## config.mk

```make
export PLATFORM = ihp-sg13g2
export DESIGN_NAME = multicycle_control_unit
export DESIGN_NICKNAME = d
export VERILOG_FILES = /design/src/rtl/mips_ctrl_pkg.sv /design/src/rtl/alu_decoder.sv /design/src/rtl/multicycle_control_unit.sv
export SDC_FILE = /design/constraint.sdc
export NUM_CORES = 1
export LEC_CHECK = 0
export BUFFER_PORTS_ARGS = -buffer_cell sg13g2_buf_4
export CORE_AREA = 18 18 81 84
export DETAILED_ROUTE_END_ITERATION = 16
export DIE_AREA = 0 0 99 102
export PLACE_DENSITY = 0.69
export SETUP_SLACK_MARGIN = 0.1
export SYNTH_ARGS = -nofsm -noshare
export SYNTH_HDL_FRONTEND = slang
export SYNTH_HIERARCHICAL = 1
export SYNTH_SLANG_ARGS = --single-unit
```

## constraint.sdc

```tcl
create_clock -name clk -period 1.6 [get_ports clk]
set_input_delay 0.32 -clock clk [delete_from_list [all_inputs] [get_ports clk]]
set_output_delay 0.32 -clock clk [all_outputs]
set_load 0.01 [all_outputs]
```

## src/rtl/mips_ctrl_pkg.sv

```systemverilog
// mips_ctrl_pkg: shared encodings and per-state control decode for the multicycle MIPS controller
package mips_ctrl_pkg;
  typedef enum logic [3:0] {
    S_FETCH    = 4'd0,
    S_DECODE   = 4'd1,
    S_MEMADR   = 4'd2,
    S_MEMREAD  = 4'd3,
    S_MEMWB    = 4'd4,
    S_MEMWRITE = 4'd5,
    S_EXECUTE  = 4'd6,
    S_ALUWB    = 4'd7,
    S_BRANCH   = 4'd8,
    S_ADDIEX   = 4'd9,
    S_ADDIWB   = 4'd10,
    S_JUMP     = 4'd11
  } state_t;
  typedef enum logic [1:0] {
    AOP_ADD   = 2'b00,
    AOP_SUB   = 2'b01,
    AOP_FUNCT = 2'b10
  } alu_op_t;
  localparam logic [5:0] OP_R    = 6'b000000;
  localparam logic [5:0] OP_LW   = 6'b100011;
  localparam logic [5:0] OP_SW   = 6'b101011;
  localparam logic [5:0] OP_BEQ  = 6'b000100;
  localparam logic [5:0] OP_ADDI = 6'b001000;
  localparam logic [5:0] OP_J    = 6'b000010;
  localparam logic [5:0] FN_ADD  = 6'b100000;
  localparam logic [5:0] FN_SUB  = 6'b100010;
  localparam logic [5:0] FN_AND  = 6'b100100;
  localparam logic [5:0] FN_OR   = 6'b100101;
  localparam logic [5:0] FN_SLT  = 6'b101010;
  localparam logic [2:0] ALU_ADD = 3'b010;
  localparam logic [2:0] ALU_SUB = 3'b110;
  localparam logic [2:0] ALU_AND = 3'b000;
  localparam logic [2:0] ALU_OR  = 3'b001;
  localparam logic [2:0] ALU_SLT = 3'b111;
  typedef struct packed {
    logic       pc_write;
    logic       branch;
    logic       iord;
    logic       mem_write;
    logic       ir_write;
    logic       reg_write;
    logic       reg_dst;
    logic       mem_to_reg;
    logic       alu_src_a;
    logic [1:0] alu_src_b;
    logic [1:0] pc_src;
    alu_op_t    alu_op;
  } ctrl_t;
  // Anything not named for a state stays 0, which also covers the illegal encodings.
  function automatic ctrl_t state_ctrl(input state_t s);
    ctrl_t c;
    c = '0;
    case (s)
      S_FETCH:    begin c.alu_src_b = 2'b01; c.ir_write = 1'b1; c.pc_write = 1'b1; end
      S_DECODE:   c.alu_src_b = 2'b11;
      S_MEMADR:   begin c.alu_src_a = 1'b1; c.alu_src_b = 2'b10; end
      S_MEMREAD:  c.iord = 1'b1;
      S_MEMWB:    begin c.reg_write = 1'b1; c.mem_to_reg = 1'b1; end
      S_MEMWRITE: begin c.iord = 1'b1; c.mem_write = 1'b1; end
      S_EXECUTE:  begin c.alu_src_a = 1'b1; c.alu_op = AOP_FUNCT; end
      S_ALUWB:    begin c.reg_write = 1'b1; c.reg_dst = 1'b1; end
      S_BRANCH:   begin c.alu_src_a = 1'b1; c.alu_op = AOP_SUB; c.pc_src = 2'b01; c.branch = 1'b1; end
      S_ADDIEX:   begin c.alu_src_a = 1'b1; c.alu_src_b = 2'b10; end
      S_ADDIWB:   c.reg_write = 1'b1;
      S_JUMP:     begin c.pc_src = 2'b10; c.pc_write = 1'b1; end
      default:    c = '0;
    endcase
    return c;
  endfunction
endpackage

```

## src/rtl/alu_decoder.sv

```systemverilog
// alu_decoder: maps alu_op and R-type funct to the 3-bit ALU control code
module alu_decoder
  import mips_ctrl_pkg::*;
#(
  parameter int FNW = 6
) (
  input  alu_op_t        alu_op_i,
  input  logic [FNW-1:0] funct_i,
  output logic [2:0]     alu_control_o
);
  logic [2:0] fn_ctrl;
  always_comb begin
    fn_ctrl = funct_i == FN_SUB ? ALU_SUB :
              funct_i == FN_AND ? ALU_AND :
              funct_i == FN_OR  ? ALU_OR  :
              funct_i == FN_SLT ? ALU_SLT : ALU_ADD;
    alu_control_o = alu_op_i == AOP_SUB   ? ALU_SUB :
                    alu_op_i == AOP_FUNCT ? fn_ctrl : ALU_ADD;
  end
endmodule

```

## src/rtl/multicycle_control_unit.sv

```systemverilog
// multicycle_control_unit: Moore control FSM sequencing one MIPS instruction at a time
module multicycle_control_unit
  import mips_ctrl_pkg::*;
#(
  parameter int OPW = 6,
  parameter int FNW = 6
) (
  input  logic           clk,
  input  logic           reset,
  input  logic [OPW-1:0] opcode_i,
  input  logic [FNW-1:0] funct_i,
  input  logic           zero_i,
  output logic           pc_en_o,
  output logic           iord_o,
  output logic           mem_write_o,
  output logic           ir_write_o,
  output logic           reg_write_o,
  output logic           reg_dst_o,
  output logic           mem_to_reg_o,
  output logic           alu_src_a_o,
  output logic [1:0]     alu_src_b_o,
  output logic [1:0]     pc_src_o,
  output logic [2:0]     alu_control_o,
  output logic [3:0]     state_o
);
  state_t state, nxt;
  ctrl_t  ctrl;
  always_comb begin
    nxt = S_FETCH;
    case (state)
      S_FETCH:  nxt = S_DECODE;
      S_DECODE: nxt = (opcode_i == OP_LW || opcode_i == OP_SW) ? S_MEMADR :
                      opcode_i == OP_R    ? S_EXECUTE :
                      opcode_i == OP_BEQ  ? S_BRANCH  :
                      opcode_i == OP_ADDI ? S_ADDIEX  :
                      opcode_i == OP_J    ? S_JUMP    : S_FETCH;
      S_MEMADR:  nxt = opcode_i == OP_LW ? S_MEMREAD :
                       opcode_i == OP_SW ? S_MEMWRITE : S_FETCH;
      S_MEMREAD: nxt = S_MEMWB;
      S_EXECUTE: nxt = S_ALUWB;
      S_ADDIEX:  nxt = S_ADDIWB;
      default:   nxt = S_FETCH;
    endcase
  end
  // Controls are registered alongside the state so they are a glitch-free copy of its decode.
  always_ff @(posedge clk or negedge reset) begin
    if (!reset) begin
      state <= S_FETCH;
      ctrl  <= state_ctrl(S_FETCH);
    end else begin
      state <= nxt;
      ctrl  <= state_ctrl(nxt);
    end
  end
  alu_decoder #(.FNW(FNW)) u_alu_decoder (
    .alu_op_i      (ctrl.alu_op),
    .funct_i       (funct_i),
    .alu_control_o (alu_control_o)
  );
  // Architectural enables are masked while reset is held so nothing commits during reset.
  assign pc_en_o      = reset & (ctrl.pc_write | (ctrl.branch & zero_i));
  assign ir_write_o   = reset & ctrl.ir_write;
  assign mem_write_o  = reset & ctrl.mem_write;
  assign reg_write_o  = reset & ctrl.reg_write;
  assign iord_o       = ctrl.iord;
  assign reg_dst_o    = ctrl.reg_dst;
  assign mem_to_reg_o = ctrl.mem_to_reg;
  assign alu_src_a_o  = ctrl.alu_src_a;
  assign alu_src_b_o  = ctrl.alu_src_b;
  assign pc_src_o     = ctrl.pc_src;
  assign state_o      = state;
endmodule

```

==> reports/qor.yml, run 1 <==
yosys:
  synthTopCellsByArea: "dfrbpq_1 (49%), nor2_1 (4.3%), a21oi_1 (3.2%), nor3_1 (3.2%), or2_1 (3.2%)"
  synth_area_mm2: 0.00170
  yosysWarnings: 4
  synth.distinct_cells: 28
  synth_cells: 106
  synth_seq_cells: 17
  synth_nets: 121
  ys_seq_area_share_pct: 49.0
  avgSynthCellArea_um2: 16.0
  yosys.area.top_type: "dfrbpq_1"
  synth_top_area_share_pct: 49.0
floorplanning:
  rows: 17
  die_x_um: 99
  coreArea_mm2: 0.00401
  die_h_um: 102
  boundaryPins: 34
  initial_core_util_pct: 42.4
  dieArea_mm2: 0.0101
  tap_cells: 0
clock_tree:
  cts_tree: "built"
  clkSlewWorstSetupHoldPaths_ps: 60
  clock_latency_ps: 190
  hold_buffers: 0
  cts_buffers: 5
  cts_sinks: 17
  cts_resized: 0
  cts_max_level: 2
  postCtsSetupBuffers: 0
  cts_root_buffer: "buf_2"
  clockBufferDepth: 2
worst_setup_path:
  cp.required_ps: 1670
  crit_path_top_delay_cell: "or4_1"
  crit_arrival_ps: 1390
  slowest_delay_ps: 270
  path_class: "flip-flop to flip-flop"
  start_kind: "flip-flop"
  cp-end-kind: "flip-flop"
  crit_chain: "nand2b_2 > or4_1 > a21o_1 > a221oi_1 > nor3_2 > or2_1"
  critPathBufInv: 0
  cp_max_fo: 6
  cp_top_family: "simple AND/OR/NAND/NOR gates"
sta:
  fin_tns_setup_ps: 0
  drv_fanout: 0
  relSlewSlack_pct: 90.0
  fin_crit_sh_pct: 82.3
  setup_slack_ps: 284
  min_period_ps: 1320
  final-hold-violation-count: 0
  tightest_slew_ps: 250
  skew_ps: 5.95
  setup_violations: 0
  max_freq_mhz: 760
  rsz0062_at_grt: "no"
  slew_violations: 0
  worst_hold_slack_ps: 334
min_path:
  hp-class: "input port to asynchronous set/reset pin"
place:
  dpl.hpwl_um: 2830
  place_inst: 139
  place_area_mm2: 0.00215
  place_ws_ps: 170
  gp_congestion: 0.494
  io_buffers: 33
global_route:
  grt_max_degree: 9
  grt_pass1_wl_um: 5280
  grt-ovfl-total: 0
  antenna_found_initial: 0
  grt_pass1_vias: 817
  track_usage_pct: 5.01
pwr:
  p_per_area_mw_per_mm2: 520
  p_leak_nw: 125
  vdd_drop_max_mv: 17.3
  power_mw: 1.15
drt:
  first_pass_iters: 4
  vias_per_cell: 5.76
  drc: 0
  drtIter0Drc: 149
  wl_metal4_um: 132
  post_drt_wl_per_cell_um: 22.9
  metal2Wirelength_um: 1870
  routed_wl_um: 3370
  metal3_length_um: 1370
  vias: 846
  ant_nets: 0
final_layout:
  syn2layout_area_growth_pct: 30.3
  area.sequential_um2: 833
  fin_nets: 161
  final_common_cell: "buf_4"
  diodes: 0
  fin_area_mm2: 0.00222
  multi_input_area_um2: 746
  fin_util_pct: 55.2
  final_layout_size_suffix_gt1_share_pct: 30.6
  layout_common_cells: "buf_4 (33), dfrbpq_1 (17), inv_1 (11)"
  fin_cells: 147
  fill_cells: 235
status:
  status: "finished clean"
job:
  max_cap_viol_count: 0
cells by family after synthesis:
group                  synth area share [%]
AO/OA/AOI/OAI                          9.61
XOR/XNOR                               1.71
buffers and inverters                  7.47
flip-flops                             49.0
multiplexers                           1.07
AND/OR/NAND/NOR                        31.2
final cells by class:
cell class | count | share of cell area, %
multi-input cells | 74 | 33.7
clock buffers | 5 | 2.05
inverters | 9 | 2.29
flip-flops and latches | 17 | 37.6
clock inverters | 3 | 0.737
repair buffers | 39 | 23.7
synthesized netlist by cell type:
master    number
nand2b_1       4
nand2_1        7
mux2_1         1
a21oi_1        6
nor3_1         6
nor4_2         1
nor4_1         2
or3_1          1
or2_2          1
xor2_1         2
nand4_1        1
inv_1          8
nor2b_1        2
nand3_1        4
and3_1         3
buf_8          2
a221oi_1       3
buf_1          4
nor3_2         1
or3_2          1
inv_2          1
and2_1         5
dfrbpq_1      17
or2_1          6
nor2_1        10
or4_1          1
a21o_1         3
o21ai_1        3
metal layers:
layer	track usage [%]	part of all wire (%)	vias to the layer above
Metal3	6.47	41	25
Metal4	0	3.9	0
Metal5	0	0	-
Metal1	-	-	453
Metal2	14.4	55	368
power breakdown:
part | total (mW) | internal (mW) | switching [mW]
sequential | 0.713 | 0.681 | 0.0316
clock | 0.160 | 0.0675 | 0.0920
combinational | 0.280 | 0.148 | 0.131
path summary, 6_finish.rpt:
path | start | endpoint | slack [ps] | cells past startpoint
worst max register to register | state_o[1] | alu_src_b_o[1] | 280 | 6
worst min register to register | state_o[3] | mem_to_reg_o | 380 | 2
min in group clk | opcode_i[3] | ctrl[11] | 370 | 3
worst max-delay path | state_o[1] | alu_src_b_o[1] | 280 | 6
max in group asynchronous | reset | ctrl[10] | 850 | 3
worst min-delay path | reset | ctrl[11] | 330 | 1
registers in the layout (all words and copies together) (netlist names):
name / flops
reg_dst_o: 1
state_o: 4
ctrl: 6
iord_o: 1
pc_src_o: 1
alu_src_b_o: 2
alu_src_a_o: 1
mem_to_reg_o: 1
No activity file was read; power rests on OpenSTA's default activity.
==> run 2: changes to the inputs <==
clock period = 1.3 ns   (was 1.6 ns; I/O delays follow)
==> run 2 against run 1 <==
Effect of this change: sequential cell count is the same; maximum frequency grew 15%; register-to-register slack lost 130 ps; sequential share of layout area shrank 1.4 points; largest cell class unchanged; routed wire length grew 2.1%; largest power group unchanged; critical path depth is the same.
==> reports/qor.yml, run 2 (synthesized netlist as in run 1, its figures left out) <==
final_layout:
  fin_area_mm2: 0.00232  # +4.7%
  syn2layout_area_growth_pct: 36.4
  final_layout_size_suffix_gt1_share_pct: 29.4  # -1.2 points
  top_register: "ctrl"
  area.sequential_um2: 838  # +0.65%
  layout_common_cells: "buf_4 (33), buf_1 (19), dfrbpq_1 (14)"
  multi_input_area_um2: 751  # +0.73%
  largest_register_ffs: 6  # unchanged
  final_common_cell: "buf_4"
  fin_nets: 174  # +8.1%
  fill_cells: 231  # -1.7%
  diodes: 0  # unchanged
worst_setup_path:
  cp-end-kind: "flip-flop"
  rr_startpoint: "state_o[0]"
  critPathBufInv: 0  # unchanged
  reg2reg_setup_slack_ps: 150  # -130 ps
  crit_path_top_delay_cell: "dfrbpq_2"
  slowest_delay_ps: 220  # -50 ps
  cp_max_fo: 7  # +1
  crit_arrival_ps: 1220  # -170 ps
  path_class: "flip-flop to flip-flop"
  start_kind: "flip-flop"
  startpoint: "state_o[0]"
  crit_chain: "or2_2 > or4_1 > a21o_1 > a221oi_1 > nor3_2 > or2_1"
  cp_top_family: "simple AND/OR/NAND/NOR gates"
  cp.required_ps: 1370  # -300 ps
pwr:
  p_leak_nw: 119  # -4.7%
  power.switching_mw: 0.321  # +26%
  power_mw: 1.46  # +26%
  p_comb_share_pct: 26.6  # +2.3 points
  switching_share_pct: 22.0  # -0.10 points
  pwr-share-seq_pct: 60.3  # -1.6 points
  vdd_drop_max_mv: 4.13  # -76%
  p_per_area_mw_per_mm2: 628  # +21%
  power.clock.fraction_pct: 13.1  # -0.8 points
  cellInternalPower_mw: 1.14  # +27%
floorplanning:
  rows: 17  # unchanged
  die_h_um: 102  # unchanged
  coreArea_mm2: 0.00401  # unchanged
  tap_cells: 0  # unchanged
  dieArea_mm2: 0.0101  # unchanged
  die_x_um: 99  # unchanged
  boundaryPins: 34  # unchanged
  initial_core_util_pct: 42.4  # unchanged
min_path:
  hold_path.startpoint: "opcode_i[2]"
  hp-class: "input port to flip-flop"
sta:
  fin_crit_sh_pct: 88.1  # +5.8 points
  min_period_ps: 1150  # -171 ps
  fin_tns_setup_ps: 0  # unchanged
  rsz0062_at_grt: "yes"
  final-hold-violation-count: 0  # unchanged
  setup_violations: 0  # unchanged
  drv_fanout: 0  # unchanged
  tightest_slew_ps: 207  # -42.8 ps
  skew_ps: 4.17  # -1.78 ps
  max_freq_mhz: 873  # +15%
  relSlewSlack_pct: 91.8  # +1.7 points
  slew_violations: 0  # unchanged
drt:
  routed_wl_um: 3440  # +2.1%
  drc: 0  # unchanged
  vias_per_cell: 5.39  # -6.3%
  vias: 863  # +2.0%
  post_drt_wl_per_cell_um: 21.5  # -6.2%
  first_pass_iters: 4  # unchanged
  drtIter0Drc: 81  # -46%
  ant_nets: 0  # unchanged
clock_tree:
  cts_root_buffer: "buf_2"
  cts_sinks: 17  # unchanged
  clkSlewWorstSetupHoldPaths_ps: 50  # about the same
  cts_buffers: 5  # unchanged
  clockBufferDepth: 2  # unchanged
  cts_max_level: 2  # unchanged
  cts_tree: "built"
  clock_latency_ps: 180  # about the same
global_route:
  grt_pass1_vias: 875  # +7.1%
  antenna_found_initial: 0  # unchanged
  grt_pass1_wl_um: 5560  # +5.3%
  track_usage_pct: 5.13  # +0.13 points
  grt_max_degree: 9  # unchanged
  grt-ovfl-total: 0  # unchanged
place:
  dpl.hpwl_um: 2890  # +2.0%
  io_buffers: 33  # unchanged
  place_area_mm2: 0.00220  # +2.6%
  gp_congestion: 0.512  # +3.7%
status:
  status: "finished clean"
job:
  max_cap_viol_count: 0  # unchanged
run 2: cell count changes in the layout (fill, tap and decap cells not counted), sizes merged:
cell / before / now
buf: 44 / 57
run 2: cell type report:
cell class                      count  share of cell area (%)
Sequential cell                    17                    36.2
Multi-Input combinational cell     74                    32.4
Timing Repair Buffer               52                    26.6
Inverter                            9                    2.19
Clock buffer                        5                    1.96
Clock inverter                      3                   0.704
run 2: final timing paths:
check / endpoint / depth (start not counted)
hold reg to reg: iord_o / 1
hold / removal: ctrl[1] / 2
min in group asynchronous: ctrl[11] / 1
setup reg to reg: alu_src_b_o[1] / 6
max in group asynchronous: ctrl[1] / 2
setup / recovery: alu_src_b_o[1] / 6
run 2: per-layer routing:
layer,track usage [%],wire (µm)
Metal5,0,0
Metal4,0,97
Metal3,6.87,1380
Metal2,14.4,1970
run 2: power by group through the flow:
stage          logic [mW]  registers (mW)  clock network, mW
6_report            0.387           0.878              0.191
5_1_grt             0.428           0.882              0.222
4_1_cts             0.366           0.880              0.198
3_5_place_dp        0.364           0.887                  0
3_3_place_gp        0.361           0.888                  0
2_1_floorplan       0.180           0.887                  0
run 2: through the flow:
step | instances | utilization [%] | setup slack, ps | hold slack [ps]
2_1_floorplan | 106 | - | 106 | 357
6_report | 160 | 57.8 | 155 | 246
5_1_grt | 160 | 57.8 | 75.9 | 227
4_1_cts | 155 | 56.6 | 120 | 236
3_3_place_gp | 147 | 55.0 | -14.2 | 360
3_5_place_dp | 147 | 55.0 | 7.96 | 359
run 2: what timing repair did:
item,4_1_cts,5_1_grt
resized for setup,1,3
setup buffers,0,5
gates cloned,0,0
pin swaps,0,4
setup endpoints to repair,2,5
hold endpoints to repair,0,0
hold buffers,0,0
==> run 3: changes to the inputs <==
BUFFER_PORTS_ARGS = -buffer_cell sg13g2_buf_2   (was -buffer_cell sg13g2_buf_4)
==> run 3 against run 2 <==
Effect of this change: via count is the same; final cell count grew 0.63%; critical path depth is the same; die area is the same; clock power grew 4%; clock-buffer cell count is the same; combinational power is essentially flat; routed wire length grew 5.3%; cell area shrank 6.4%; sequential cell count is the same; maximum frequency shrank 3.1%; largest cell class unchanged.
==> reports/qor.yml, run 3 (synthesized netlist as in run 1, its figures left out) <==
final_layout:
  fill_cells: 257  # +11%
  largest_register_ffs: 6  # unchanged
  final_common_cell: "buf_2"
  final_layout_size_suffix_gt1_share_pct: 31.1  # +1.7 points
  fin_nets: 175  # +0.57%
  layout_common_cells: "buf_2 (40), buf_1 (17), dfrbpq_1 (15)"
  syn2layout_area_growth_pct: 27.6
  area.sequential_um2: 836  # -0.22%
  diodes: 0  # unchanged
  top_register: "ctrl"
  fin_util_pct: 54.1  # -3.7 points
  multi_input_area_um2: 757  # +0.72%
clock_tree:
  clockBufferDepth: 2  # unchanged
  cts_max_level: 2  # unchanged
  clock_latency_ps: 190  # about the same
  cts_buffers: 5  # unchanged
  cts_tree: "built"
  cts_root_buffer: "buf_2"
  cts_sinks: 17  # unchanged
  clkSlewWorstSetupHoldPaths_ps: 50  # about the same
pwr:
  pwr-share-seq_pct: 59.9  # -0.4 points
  vdd_drop_max_mv: 4.07  # -1.4%
  switching_share_pct: 23.1  # +1.0 points
  cellInternalPower_mw: 1.12  # -1.5%
  p_comb_share_pct: 26.4  # -0.2 points
  p_leak_nw: 121  # +1.5%
  power.clock.fraction_pct: 13.7  # +0.6 points
  power.switching_mw: 0.335  # +4.5%
  p_per_area_mw_per_mm2: 670  # +6.7%
sta:
  max_freq_mhz: 846  # -3.1%
  fin_crit_sh_pct: 91.0  # +2.9 points
  slew_violations: 0  # unchanged
  relSlewSlack_pct: 90.5  # -1.2 points
  min_period_ps: 1180  # +37.2 ps
  final-hold-violation-count: 0  # unchanged
  drv_fanout: 0  # unchanged
  tightest_slew_ps: 238  # +31.1 ps
  setup_slack_ps: 118  # -37.2 ps
  rsz0062_at_grt: "yes"
  skew_ps: 6.20  # +2.03 ps
  setup_violations: 0  # unchanged
worst_setup_path:
  crit_arrival_ps: 1260  # +40 ps
  cp.required_ps: 1370  # about the same
  start_kind: "flip-flop"
  path_class: "flip-flop to flip-flop"
  cp-end-kind: "flip-flop"
  cp_max_fo: 3  # -4
global_route:
  track_usage_pct: 5.12  # -0.010 points
  antenna_found_initial: 0  # unchanged
  grt_pass1_wl_um: 5500  # -1.0%
  grt-ovfl-total: 0  # unchanged
  grt_pass1_vias: 875  # unchanged
  grt_max_degree: 9  # unchanged
drt:
  vias_per_cell: 5.36  # -0.62%
  first_pass_iters: 4  # unchanged
  drc: 0  # unchanged
  post_drt_wl_per_cell_um: 22.5  # +4.6%
  routed_wl_um: 3620  # +5.3%
  drtIter0Drc: 78  # -3.7%
  ant_nets: 0  # unchanged
  vias: 863  # unchanged
place:
  place_ws_ps: -22.0  # -30.0 ps
  dpl.hpwl_um: 2950  # +2.0%
  gp_congestion: 0.489  # -4.6%
  io_buffers: 33  # unchanged
min_path:
  hp-class: "input port to asynchronous set/reset pin"
floorplanning:
  rows: 17  # unchanged
  boundaryPins: 34  # unchanged
  dieArea_mm2: 0.0101  # unchanged
  die_x_um: 99  # unchanged
  initial_core_util_pct: 42.4  # unchanged
  die_h_um: 102  # unchanged
  coreArea_mm2: 0.00401  # unchanged
  tap_cells: 0  # unchanged
job:
  max_cap_viol_count: 0  # unchanged
status:
  status: "finished clean"
-- run 3: cell types whose count changed in the layout (fill, tap and decap cells not counted) --
cell      previous run  this run
nand2b_2             0         1
dfrbpq_1            14        15
dfrbpq_2             3         2
buf_4               33         0
buf_8                0         1
buf_2                5        40
nand2b_1             4         3
buf_1               19        17
-- run 3: final timing paths --
check / from / end / slack, ps / depth (start not counted)
worst max-delay path: state_o[0] / alu_src_b_o[1] / 120 / 6
worst max register to register: state_o[0] / alu_src_b_o[1] / 120 / 6
max in group asynchronous: reset / state_o[1] / 570 / 3
worst min register to register: state_o[2] / reg_dst_o / 340 / 1
worst min-delay path: reset / iord_o / 290 / 1
min in group clk: opcode_i[2] / ctrl[1] / 310 / 3
-- run 3: layout make-up --
type,count,share of cell area [%]
Clock inverter,3,0.753
Sequential cell,17,38.5
Inverter,9,2.34
Clock buffer,5,2.09
Multi-Input combinational cell,74,34.9
Timing Repair Buffer,53,21.4
-- run 3: power groups by stage --
stage                     combinational [mW]  sequential, mW  clock, mW
after floorplan                        0.180           0.887          0
after global placement                 0.313           0.884          0
after detailed placement               0.323           0.886          0
after CTS                              0.326           0.879      0.203
after global routing                   0.420           0.872      0.226
final                                  0.384           0.870      0.199
-- run 3: metrics by stage --
stage	TNS (ps)	cells	hold slack, ps	cell area, µm²	power (mW)
3_5_place_dp	-43.4	148	365	2030	1.21
4_1_cts	0	157	287	2110	1.41
6_report	0	161	287	2170	1.45
3_3_place_gp	0	148	359	2030	1.20
5_1_grt	0	161	270	2170	1.52
2_1_floorplan	0	106	357	1700	1.07
-- run 3: what timing repair did --
| item | 4_1_cts | 5_1_grt |
|---|---|---|
| hold buffers | 0 | 0 |
| pin swaps | 2 | 6 |
| resized for setup | 2 | 2 |
| endpoints found under the setup margin | 4 | 4 |
| setup buffers | 1 | 4 |
-- run 3: per-layer routing --
| metal | routed length, µm | up-vias | share of wire (%) | track usage (%) |
|---|---|---|---|---|
| Metal4 | 84 | 0 | 2.3 | 0 |
| Metal2 | 2240 | 367 | 62 | 15.1 |
| Metal1 | - | 479 | - | - |
| Metal5 | 0 | - | 0 | 0 |
| Metal3 | 1300 | 17 | 36 | 6.32 |
-- run 3: critical path, stage by stage, from the launching register on --
cell and delay [ps]:
dfrbpq_2 210, or2_2 140, or4_1 220, a21o_1 140, a221oi_1 190, nor3_2 60, or2_1 110
